$ cat src/rtl/ring_rr_arbiter.sv
// Ring round-robin arbiter with a rotating one-hot priority pointer and a
// hold limit that forces re-arbitration after MAX_HOLD consecutive grant cycles.
module ring_rr_arbiter #(
   parameter int unsigned N        = 8,
   parameter int unsigned MAX_HOLD = 4
) (
   input  logic                 clk,
   input  logic                 rst,
   input  logic                 en,
   input  logic [N-1:0]         req,
   output logic [N-1:0]         grant,
   output logic                 grant_valid,
   output logic [$clog2(N)-1:0] grant_id,
   output logic [N-1:0]         ptr,
   output logic                 timeout
);

   localparam int unsigned IW = $clog2(N);

   localparam logic [0:0] IDLE = 1'b0;
   localparam logic [0:0] BUSY = 1'b1;

   logic [0:0]    state_q, state_d;
   logic [N-1:0]  grant_q, grant_d;
   logic          grant_valid_q, grant_valid_d;
   logic [IW-1:0] grant_id_q, grant_id_d;
   logic [N-1:0]  ptr_q, ptr_d;
   logic [7:0]    hold_q, hold_d;
   logic          timeout_q, timeout_d;

   int unsigned   ptr_idx;
   logic [IW-1:0] win_id;
   logic          win_found;
   logic [N-1:0]  win_oh;
   logic          owner_req;

   always_comb begin
      ptr_idx = 0;
      for (int unsigned k = 0; k < N; k++) begin
         if (ptr_q[k]) ptr_idx = k;
      end
   end

   // Circular search starting at the pointer bit; first hit wins.
   always_comb begin
      int unsigned idx;
      win_id    = '0;
      win_found = 1'b0;
      for (int unsigned k = 0; k < N; k++) begin
         idx = (ptr_idx + k) % N;
         if (!win_found && req[idx[IW-1:0]]) begin
            win_found = 1'b1;
            win_id    = idx[IW-1:0];
         end
      end
   end

   assign win_oh    = {{(N-1){1'b0}}, 1'b1} << win_id;
   assign owner_req = |(req & grant_q);

   always_comb begin
      state_d       = state_q;
      grant_d       = grant_q;
      grant_valid_d = grant_valid_q;
      grant_id_d    = grant_id_q;
      ptr_d         = ptr_q;
      hold_d        = hold_q;
      timeout_d     = 1'b0;
      if (state_q == IDLE || !owner_req) begin
         // Idle arbitration and release share one path; release wins over timeout.
         if (en && win_found) begin
            state_d       = BUSY;
            grant_d       = win_oh;
            grant_valid_d = 1'b1;
            grant_id_d    = win_id;
            ptr_d         = {win_oh[N-2:0], win_oh[N-1]};
            hold_d        = 8'd1;
         end else begin
            state_d       = IDLE;
            grant_d       = '0;
            grant_valid_d = 1'b0;
            grant_id_d    = '0;
            hold_d        = '0;
         end
      end else if (hold_q == 8'(MAX_HOLD)) begin
         timeout_d = 1'b1;
         hold_d    = 8'd1;
         if (en) begin
            grant_d    = win_oh;
            grant_id_d = win_id;
            ptr_d      = {win_oh[N-2:0], win_oh[N-1]};
         end
      end else begin
         hold_d = hold_q + 8'd1;
      end
   end

   always_ff @(posedge clk) begin
      if (rst) begin
         state_q       <= IDLE;
         grant_q       <= '0;
         grant_valid_q <= 1'b0;
         grant_id_q    <= '0;
         ptr_q         <= {{(N-1){1'b0}}, 1'b1};
         hold_q        <= '0;
         timeout_q     <= 1'b0;
      end else begin
         state_q       <= state_d;
         grant_q       <= grant_d;
         grant_valid_q <= grant_valid_d;
         grant_id_q    <= grant_id_d;
         ptr_q         <= ptr_d;
         hold_q        <= hold_d;
         timeout_q     <= timeout_d;
      end
   end

   assign grant       = grant_q;
   assign grant_valid = grant_valid_q;
   assign grant_id    = grant_id_q;
   assign ptr         = ptr_q;
   assign timeout     = timeout_q;

endmodule

$ cat config.mk
export PLATFORM = asap7
export DESIGN_NAME = ring_rr_arbiter
export DESIGN_NICKNAME = d
export VERILOG_FILES = /design/src/rtl/ring_rr_arbiter.sv
export SDC_FILE = /design/constraint.sdc
export NUM_CORES = 1
export LEC_CHECK = 0
export ABC_CLOCK_PERIOD_IN_PS = 815
export BUFFER_PORTS_ARGS = -buffer_cell BUFx2_ASAP7_75t_R
export CORE_UTILIZATION = 50
export CORNER = WC
export CTS_CLUSTER_SIZE = 25
export DETAILED_ROUTE_END_ITERATION = 8
export PLACE_DENSITY = 0.73
export SLEW_MARGIN = 0
export SYNTH_ARGS = -nofsm -noshare
export SYNTH_HDL_FRONTEND = slang
export SYNTH_SLANG_ARGS = --single-unit
$ cat constraint.sdc
# times in ps, capacitances in fF
create_clock -name clk -period 815 [get_ports clk]
set_input_delay 163 -clock clk [delete_from_list [all_inputs] [get_ports clk]]
set_output_delay 163 -clock clk [all_outputs]
set_load 5 [all_outputs]
==> flow_metrics.py, run 1 <==
metrics = {
    "run_status": {
        "status": "finished clean",
    },
    "critical_path": {
        "cp_slowest_cell": "DFFHQNx1",
        "r2r-start": "ptr[5]$_SDFFE_PP0P_",
        "reg2reg_slack_ps": 29,
        "path_buf_inv": 0,
        "crit_required_ps": 868,
        "cp.arrival_ps": 838,
        "startpoint_type": "flip-flop",
        "slowest_delay_ps": 118,
        "cp_common_cell": "AND2x2",
        "worstPathMaxFanout": 11,
        "cp-end-kind": "flip-flop",
        "cp_top_family": "compound AO/OA/AOI/OAI gates",
        "crit_chain": "AND2x2 -> AO21x1 -> OA211x2 -> OR4x1 -> AO32x2 -> AOI211x1 -> AND2x2 -> AO21x1 -> AND2x2 -> AO32x1",
        "critPathKind": "reg2reg",
        "critical_path.startpoint": "ptr[5]$_SDFFE_PP0P_",
    },
    "synth": {
        "yosysMostFrequentCell": "DFFHQNx1",
        "synth_cell_types": 45,
        "syn_area_um2": 42.2,
        "synth_cells": 343,
        "netlist_top_cells_area": "DFFHQNx1 20%, NAND2x1 5.4%, AND3x1 5.0%",
        "synth_largest_area_cell": "DFFHQNx1",
        "yosys_warnings": 1,
        "synth_seq_area_share_pct": 20.1,
        "syn_nets": 354,
        "ys_top_cells_by_count": "29 x DFFHQNx1, 26 x NAND2x1, 24 x AND3x1",
        "yosys_register_bits": 29,
        "synth_top_area_share_pct": 20.1,
        "syn_area_per_cell_um2": 0.123,
        "synth_ff_type": "DFFHQNx1",
        "synthArstFlopShare_pct": 0,
    },
    "detailed_routing": {
        "dr_total_vias": 3507,
        "drt_iter0_drc": 67,
        "vias_per_cell": 8.21,
        "wl_per_cell_um": 2.25,
        "antenna_left": 0,
        "drcViolationCount": 0,
        "firstDrtPassIters": 3,
        "wl_um": 959,
    },
    "placement": {
        "gp_congestion": 0.598,
        "post-place-ws_ps": 23.7,
        "dp_hpwl_um": 770,
        "portBuffers": 31,
    },
    "timing": {
        "whs_ps": 95.7,
        "worst_pin_slew_ps": 159,
        "skew_ps": 7.42,
        "tns_ps": 0,
        "setup_ws_ps": 29.2,
        "hold_viol_final": 0,
        "max-slew-margin-rel_pct": 50.4,
        "period_needed_ps": 786,
        "period_share_pct": 96.4,
        "fmax_ghz": 1.27,
        "setup_violations": 0,
        "drv_slew": 0,
        "rsz0062_at_grt": "no",
    },
    "grt": {
        "top_usage_layer": "M2",
        "grtUsagem2_pct": 21.3,
        "grt_max_degree": 18,
        "grt_overflow": 0,
        "grtUsagem3_pct": 19.5,
        "grt_pass1_vias": 2998,
        "track_usage_pct": 9.26,
        "grt_use_m4_pct": 1.56,
        "grt_pass1_wl_um": 1480,
    },
    "die": {
        "start_util_pct": 51.9,
        "pin_count": 32,
        "core-area_um2": 81.3,
        "rows": 33,
        "die_w_um": 11.2,
        "dieArea_um2": 125,
        "chipHeight_um": 11.2,
    },
    "hold_path": {
        "hold_class": "reg2reg",
        "min-delay-start": "grant_valid$_SDFFE_PP0P_",
    },
    "clocking": {
        "insertion_delay_ps": 75,
        "clockBufferDepth": 2,
        "hold_buffers": 0,
        "cts_tree": "done",
        "cts_root_buf": "BUFx2",
        "clock_sinks": 29,
        "cts.clk_slew.worst_paths_ps": 43,
        "cts_buffers": 5,
        "h-tree-depth": 2,
    },
    "layout": {
        "fillers": 407,
        "drive_gt1_share_pct": 34.1,
        "syn2layout_area_growth_pct": 6.23,
        "layout.nets": 371,
        "multi_input_comb_area_um2": 29.5,
        "diodes": 0,
        "seq_area_um2": 8.47,
    },
    "run": {
        "drv_cap": 0,
    },
}
## timing repair
item | CTS | global route
gates resized for setup | 0 | 1
setup buffers | 0 | 2
hold endpoints to repair | 0 | 0
endpoints found under the setup margin | 0 | 14
## layer usage
metal	vias to the layer above	routed length, um
M1	1325	-
M4	22	107
M2	1896	348
M7	-	0
M6	0	0
M5	0	19
M3	264	484
## worst register-to-register path, stage delays in order (launching register included)
cell      delay, ps
DFFHQNx1        118
AND2x2           59
AO21x1           73
OA211x2          86
OR4x1            72
AO32x2           76
AOI211x1         34
AND2x2           55
AO21x1           91
AND2x2           64
AO32x1           39
## final timing paths
check                        end  cells past startpoint
max reg2reg  ptr[3]$_SDFFE_PP0P_                     10
min reg2reg   timeout$_SDFF_PP0_                      2
max          ptr[3]$_SDFFE_PP0P_                     10
min           timeout$_SDFF_PP0_                      2
## placed cells by master, fill, tap and decap left out, types with 6 or more instances in the layout
cell	n
BUFx2	42
AND2x2	17
DFFHQNx1	28
INVx1	21
OR3x1	20
AO221x1	9
AOI221x1	8
AO22x1	6
AND4x1	7
NOR2x1	18
NAND2x1	26
AND3x1	24
OA211x2	18
AO21x1	16
AO32x1	11
AOI21x1	9
OR4x1	11
AO211x2	6
## stage by stage
step / utilization [%] / instances / instance area, um2
after floorplan: - / 343 / 42.2
after global placement: 54.0 / 417 / 43.9
after detailed placement: 54.0 / 417 / 43.9
after CTS: 54.8 / 425 / 44.5
after global routing: 55.1 / 427 / 44.8
final: 55.1 / 427 / 44.8
## cell families (layout without fill, tap and decap cells)
kind of cell           Yosys count  count (layout)  synth area share, %
AO/OA/AOI/OAI                  114             114                 36.8
AND/OR/NAND/NOR                142             142                 32.4
XOR/XNOR                         2               2                0.761
buffers and inverters           56              74                 9.96
flip-flops                      29              29                 20.1
## sequential cells by signal (all words and copies together) (netlist names)
| register | cells |
|---|---|
| grant_valid | 1 |
| hold_q | 8 |
| ptr | 8 |
| grant | 8 |
| timeout | 1 |
| grant_id | 3 |
## area by class of cell
type | instances | area share, %
clock buffers | 7 | 1.24
repair buffers | 39 | 6.58
clock inverters | 1 | 0.163
well taps | 66 | 4.30
multi-input cells | 258 | 65.9
inverters | 27 | 2.93
flip-flops and latches | 29 | 18.9
Power of run 1 is left out: the tool's default activity adds up to more than one toggle a clock period on the data nets, which glitch-free logic cannot reach.
==> run 2: changes to the inputs <==
--- a/config.mk
+++ b/config.mk
@@ -7,3 +7,3 @@
 export LEC_CHECK = 0
-export ABC_CLOCK_PERIOD_IN_PS = 815
+export ABC_CLOCK_PERIOD_IN_PS = 660
 export BUFFER_PORTS_ARGS = -buffer_cell BUFx2_ASAP7_75t_R
@@ -13,3 +13,3 @@
 export DETAILED_ROUTE_END_ITERATION = 8
-export PLACE_DENSITY = 0.73
+export PLACE_DENSITY = 0.76
 export SLEW_MARGIN = 0
==> constraint.sdc (replaced) <==
# times in ps, capacitances in fF
create_clock -name clk -period 660 [get_ports clk]
set_input_delay 0 -clock clk [delete_from_list [all_inputs] [get_ports clk]]
set_output_delay 0 -clock clk [all_outputs]
set_load 5 [all_outputs]
==> run 2 against run 1 <==
The run now ends with setup timing unresolved. First-iteration DRC count up 24%. Clock-buffer cell count unchanged. Design area up 21%. Clock skew down 0.43 ps. Global-route usage up 1.9 points. Die area unchanged. Cell count up 25%. Fmax up 14%. Worst hold slack worse by 70 ps. Non-clock buffer count up 106. Core utilization up 12 points. Sequential share of layout area down 3.4 points. Critical endpoint is now grant[7]$_SDFFE_PP0P_.
==> flow_metrics.py, run 2 (synthesis results as in run 1) <==
metrics = {
    "die": {
        "pin_count": 32,
        "start_util_pct": 51.9,
        "core-area_um2": 81.3,
        "chipHeight_um": 11.2,
        "die_w_um": 11.2,
        "dieArea_um2": 125,
        "rows": 33,
    },
    "critical_path": {
        "startpoint_type": "flip-flop",
        "cp-end-kind": "flip-flop",
        "crit_required_ps": 713,
        "cp.arrival_ps": 741,
        "reg2reg_slack_ps": -28,
        "critPathKind": "reg2reg",
        "worstPathMaxFanout": 5,
    },
    "grt": {
        "grt_pass1_vias": 3745,
        "grt_pass1_wl_um": 1800,
        "grt_overflow": 0,
        "grt_max_degree": 18,
        "track_usage_pct": 11.1,
    },
    "layout": {
        "syn2layout_area_growth_pct": 29.0,
        "fin_area_um2": 54.4,
        "mostFrequentLayoutCells": "105 x BUFx2, 31 x BUFx3, 29 x DFFHQNx1, 26 x NAND2x1, 21 x INVx1",
        "diodes": 0,
        "fillers": 383,
        "layout.nets": 477,
        "final_util_pct": 66.9,
        "layout_commonest_cell": "BUFx2",
        "drive_gt1_share_pct": 51.3,
    },
    "run": {
        "drv_cap": 0,
    },
    "detailed_routing": {
        "wl_um": 1130,
        "drt-m2-wl_um": 355,
        "wl_m3_um": 595,
        "drcViolationCount": 0,
        "firstDrtPassIters": 4,
        "antenna_left": 0,
        "m4WireLength_um": 146,
        "vias_per_cell": 7.61,
        "wl_per_cell_um": 2.12,
        "drt_iter0_drc": 83,
        "dr_total_vias": 4049,
    },
    "placement": {
        "post-place-ws_ps": -35.5,
        "portBuffers": 31,
        "dp_hpwl_um": 886,
        "gp_congestion": 0.669,
        "placed_area_um2": 51.1,
    },
    "timing": {
        "period_needed_ps": 688,
        "setup_ws_ps": -28.2,
        "worst_pin_slew_ps": 164,
        "rsz0062_at_grt": "yes",
        "setup_violations": 18,
        "skew_ps": 6.99,
        "whs_ps": 25.2,
        "max-slew-margin-rel_pct": 48.7,
        "fmax_ghz": 1.45,
        "hold_viol_final": 0,
        "drv_slew": 0,
        "period_share_pct": 104,
    },
    "clocking": {
        "clockBufferDepth": 2,
        "clock_sinks": 29,
        "cts.clk_slew.worst_paths_ps": 43,
        "h-tree-depth": 2,
        "insertion_delay_ps": 74,
        "cts_buffers": 5,
        "cts_tree": "done",
        "cts_root_buf": "BUFx2",
    },
    "run_status": {
        "violations": "setup timing",
        "status": "finished with violations",
    },
    "hold_path": {
        "hold_class": "in2reg",
    },
}
-- run 2: changes by cell type in the layout (fill, tap and decap cells not counted), sizes merged --
cell,change
BUF,+106
INV,-1
-- run 2: per-layer routing --
| layer | vias to the layer above | share of wire [%] | global-route usage [%] |
|---|---|---|---|
| M1 | 1534 | - | - |
| M2 | 2151 | 31 | 23.8 |
| M3 | 330 | 53 | 25.0 |
| M4 | 34 | 13 | 2.24 |
| M5 | 0 | 2.6 | 2.16 |
| M6 | 0 | 0 | 0 |
| M7 | - | 0 | 0 |
-- run 2: critical path: stages, from the launching register on --
cell      delay [ps]
DFFHQNx1          91
BUFx3             35
NAND2x1           17
AO21x2            53
OA211x2           65
OR4x1             63
AO32x2            68
BUFx3             36
AOI211x1          34
AND4x1            62
OR3x1             44
AND3x2            56
OA211x2           43
-- run 2: timing repair --
action,in CTS,in global routing
resized for setup,25,4
setup buffers,14,2
hold endpoints to repair,7,0
gates cloned,1,0
hold buffers,6,0
setup endpoints to repair,19,18
pin swaps,27,21
-- run 2: layout make-up --
cell class	instances	area (um2)	area share [%]
flip-flops and latches	29	8.46	15.5
well taps	66	1.92	3.54
clock buffers	7	0.554	1.02
multi-input cells	258	30.0	55.1
repair buffers	145	12.1	22.3
inverters	27	1.36	2.49
-- run 2: stage by stage --
| step | setup TNS [ps] | cells |
|---|---|---|
| floorplan | -1235 | 343 |
| global placement | -422 | 502 |
| detailed placement | -518 | 502 |
| CTS | -101 | 530 |
| global route | -489 | 532 |
| finish | -304 | 532 |
-- run 2: final timing paths --
path | from | endpoint | depth (start not counted)
worst max-delay path | ptr[2]$_SDFFE_PP0P_ | grant[7]$_SDFFE_PP0P_ | 12
worst min-delay path | rst | ptr[2]$_SDFFE_PP0P_ | 4
worst max register to register | ptr[2]$_SDFFE_PP0P_ | grant[7]$_SDFFE_PP0P_ | 12
worst min register to register | grant_valid$_SDFFE_PP0P_ | timeout$_SDFF_PP0_ | 2
Power of run 2 is left out for the same reason.
==> run 3: changes to the inputs <==
==> constraint.sdc (replaced) <==
# times in ps, capacitances in fF
create_clock -name clk -period 660 [get_ports clk]
set_input_delay 33 -clock clk [delete_from_list [all_inputs] [get_ports clk]]
set_output_delay 33 -clock clk [all_outputs]
set_load 5 [all_outputs]
==> run 3 against run 2 <==
The run still ends with setup timing unresolved. Via count decreased by 1.9%. Non-clock buffer count decreased by 5. Core utilization decreased by 0.50 points. Global-route usage decreased by 0.18 points. Wire length decreased by 1.1%. Design area decreased by 0.75%. Worst setup slack improved by 3.5 ps. Critical path depth unchanged. Sequential share of layout area increased by 0.12 points. Sequential cell count unchanged. Die area unchanged. Register-to-register slack improved by 3 ps. Highest routed layer unchanged.
==> flow_metrics.py, run 3 (synthesis results as in run 1) <==
metrics = {
    "grt": {
        "grt_overflow": 0,
        "grt_max_degree": 18,
        "track_usage_pct": 11.0,
        "grt_pass1_vias": 3677,
        "grt_pass1_wl_um": 1770,
    },
    "detailed_routing": {
        "drt_iter0_drc": 67,
        "wl_per_cell_um": 2.12,
        "dr_total_vias": 3971,
        "vias_per_cell": 7.54,
        "wl_um": 1120,
        "firstDrtPassIters": 4,
        "drcViolationCount": 0,
        "antenna_left": 0,
    },
    "critical_path": {
        "startpoint_type": "flip-flop",
        "crit_required_ps": 712,
        "reg2reg_slack_ps": -25,
        "critical_path.startpoint": "ptr[2]$_SDFFE_PP0P_",
        "worstPathMaxFanout": 5,
        "rr_worst_depth": 12,
        "cp-end-kind": "flip-flop",
        "critPathKind": "reg2reg",
        "cp.arrival_ps": 737,
        "reg2reg_to": "grant[7]$_SDFFE_PP0P_",
        "r2r-start": "ptr[2]$_SDFFE_PP0P_",
    },
    "die": {
        "chipHeight_um": 11.2,
        "die_w_um": 11.2,
        "rows": 33,
        "pin_count": 32,
        "start_util_pct": 51.9,
        "dieArea_um2": 125,
        "core-area_um2": 81.3,
    },
    "layout": {
        "fillers": 401,
        "drive_gt1_share_pct": 50.3,
        "mostFrequentLayoutCells": "98 x BUFx2, 32 x BUFx3, 29 x DFFHQNx1, 26 x NAND2x1",
        "syn2layout_area_growth_pct": 28.0,
        "layout_commonest_cell": "BUFx2",
        "layout.nets": 472,
        "diodes": 0,
        "fin_area_um2": 54.0,
    },
    "clocking": {
        "clock_sinks": 29,
        "hold_buffers": 0,
        "h-tree-depth": 2,
        "cts.clk_slew.worst_paths_ps": 44,
        "insertion_delay_ps": 74,
        "cts_buffers": 5,
        "clockBufferDepth": 2,
        "cts_root_buf": "BUFx2",
        "cts_tree": "done",
    },
    "placement": {
        "gp_congestion": 0.669,
        "dp_hpwl_um": 886,
        "post-place-ws_ps": -35.5,
        "portBuffers": 31,
        "placed_area_um2": 51.1,
    },
    "timing": {
        "setup_ws_ps": -24.7,
        "fmax_ghz": 1.46,
        "worst_pin_slew_ps": 165,
        "period_needed_ps": 685,
        "hold_viol_final": 0,
        "setup_violations": 18,
        "max-slew-margin-rel_pct": 48.6,
        "skew_ps": 7.11,
        "drv_slew": 0,
        "period_share_pct": 104,
        "rsz0062_at_grt": "yes",
    },
    "hold_path": {
        "min_to": "grant_valid$_SDFFE_PP0P_",
        "holdPathStages": 3,
        "hold_class": "in2reg",
        "min-delay-start": "en",
    },
    "run_status": {
        "violations": "setup timing",
        "status": "finished with violations",
    },
    "run": {
        "drv_cap": 0,
    },
}
run 3: routing by layer:
layer	wire length, um	track usage (%)	part of all wire [%]	vias to the layer above
M6	0	0	0	0
M4	141	1.92	13	29
M7	0	0	0	-
M3	589	24.4	53	297
M5	24	2.16	2.2	0
M1	-	-	-	1525
M2	360	23.9	32	2120
run 3: how the worst max path moves through the flow:
stage | to | slack, ps | cells after the start
floorplan | ptr[1]$_SDFFE_PP0P_ | -83 | 12
detailed placement | ptr[6]$_SDFFE_PP0P_ | -36 | 11
global route | grant[7]$_SDFFE_PP0P_ | -36 | 12
finish | grant[7]$_SDFFE_PP0P_ | -25 | 12
global placement | ptr[4]$_SDFFE_PP0P_ | -31 | 11
CTS | grant[5]$_SDFFE_PP0P_ | -15 | 12
run 3: repair_timing:
item | CTS | global route
gates cloned | 1 | 0
setup buffers | 14 | 3
endpoints found under the setup margin | 19 | 18
pin swaps | 27 | 20
resized for setup | 25 | 5
run 3: critical path, stage by stage (launching register included):
cell	delay, ps
DFFHQNx1	91
BUFx3	35
NAND2x1	17
AO21x2	52
OA211x2	61
OR4x1	65
AO32x2	67
BUFx3	35
AOI211x1	34
AND4x1	61
OR3x1	44
AND3x2	56
OA211x2	42
run 3: layout make-up:
cell class	count	area [um2]	share of cell area, %
Inverter	27	1.37	2.54
Clock buffer	7	0.554	1.03
Tap cell	66	1.92	3.57
Multi-Input combinational cell	258	29.8	55.3
Timing Repair Buffer	140	11.8	21.9
Sequential cell	29	8.46	15.7
run 3: stage by stage:
stage / util [%] / TNS, ps / hold slack (ps) / std cells
final: 66.4 / -254 / 6.75 / 527
after global routing: 66.4 / -481 / 5.02 / 527
after CTS: 65.9 / -102 / 6.39 / 524
after detailed placement: 62.8 / -518 / 89.4 / 502
after global placement: 62.8 / -422 / 91.1 / 502
after floorplan: - / -1235 / 52.6 / 343
Power of run 3 is left out for the same reason.
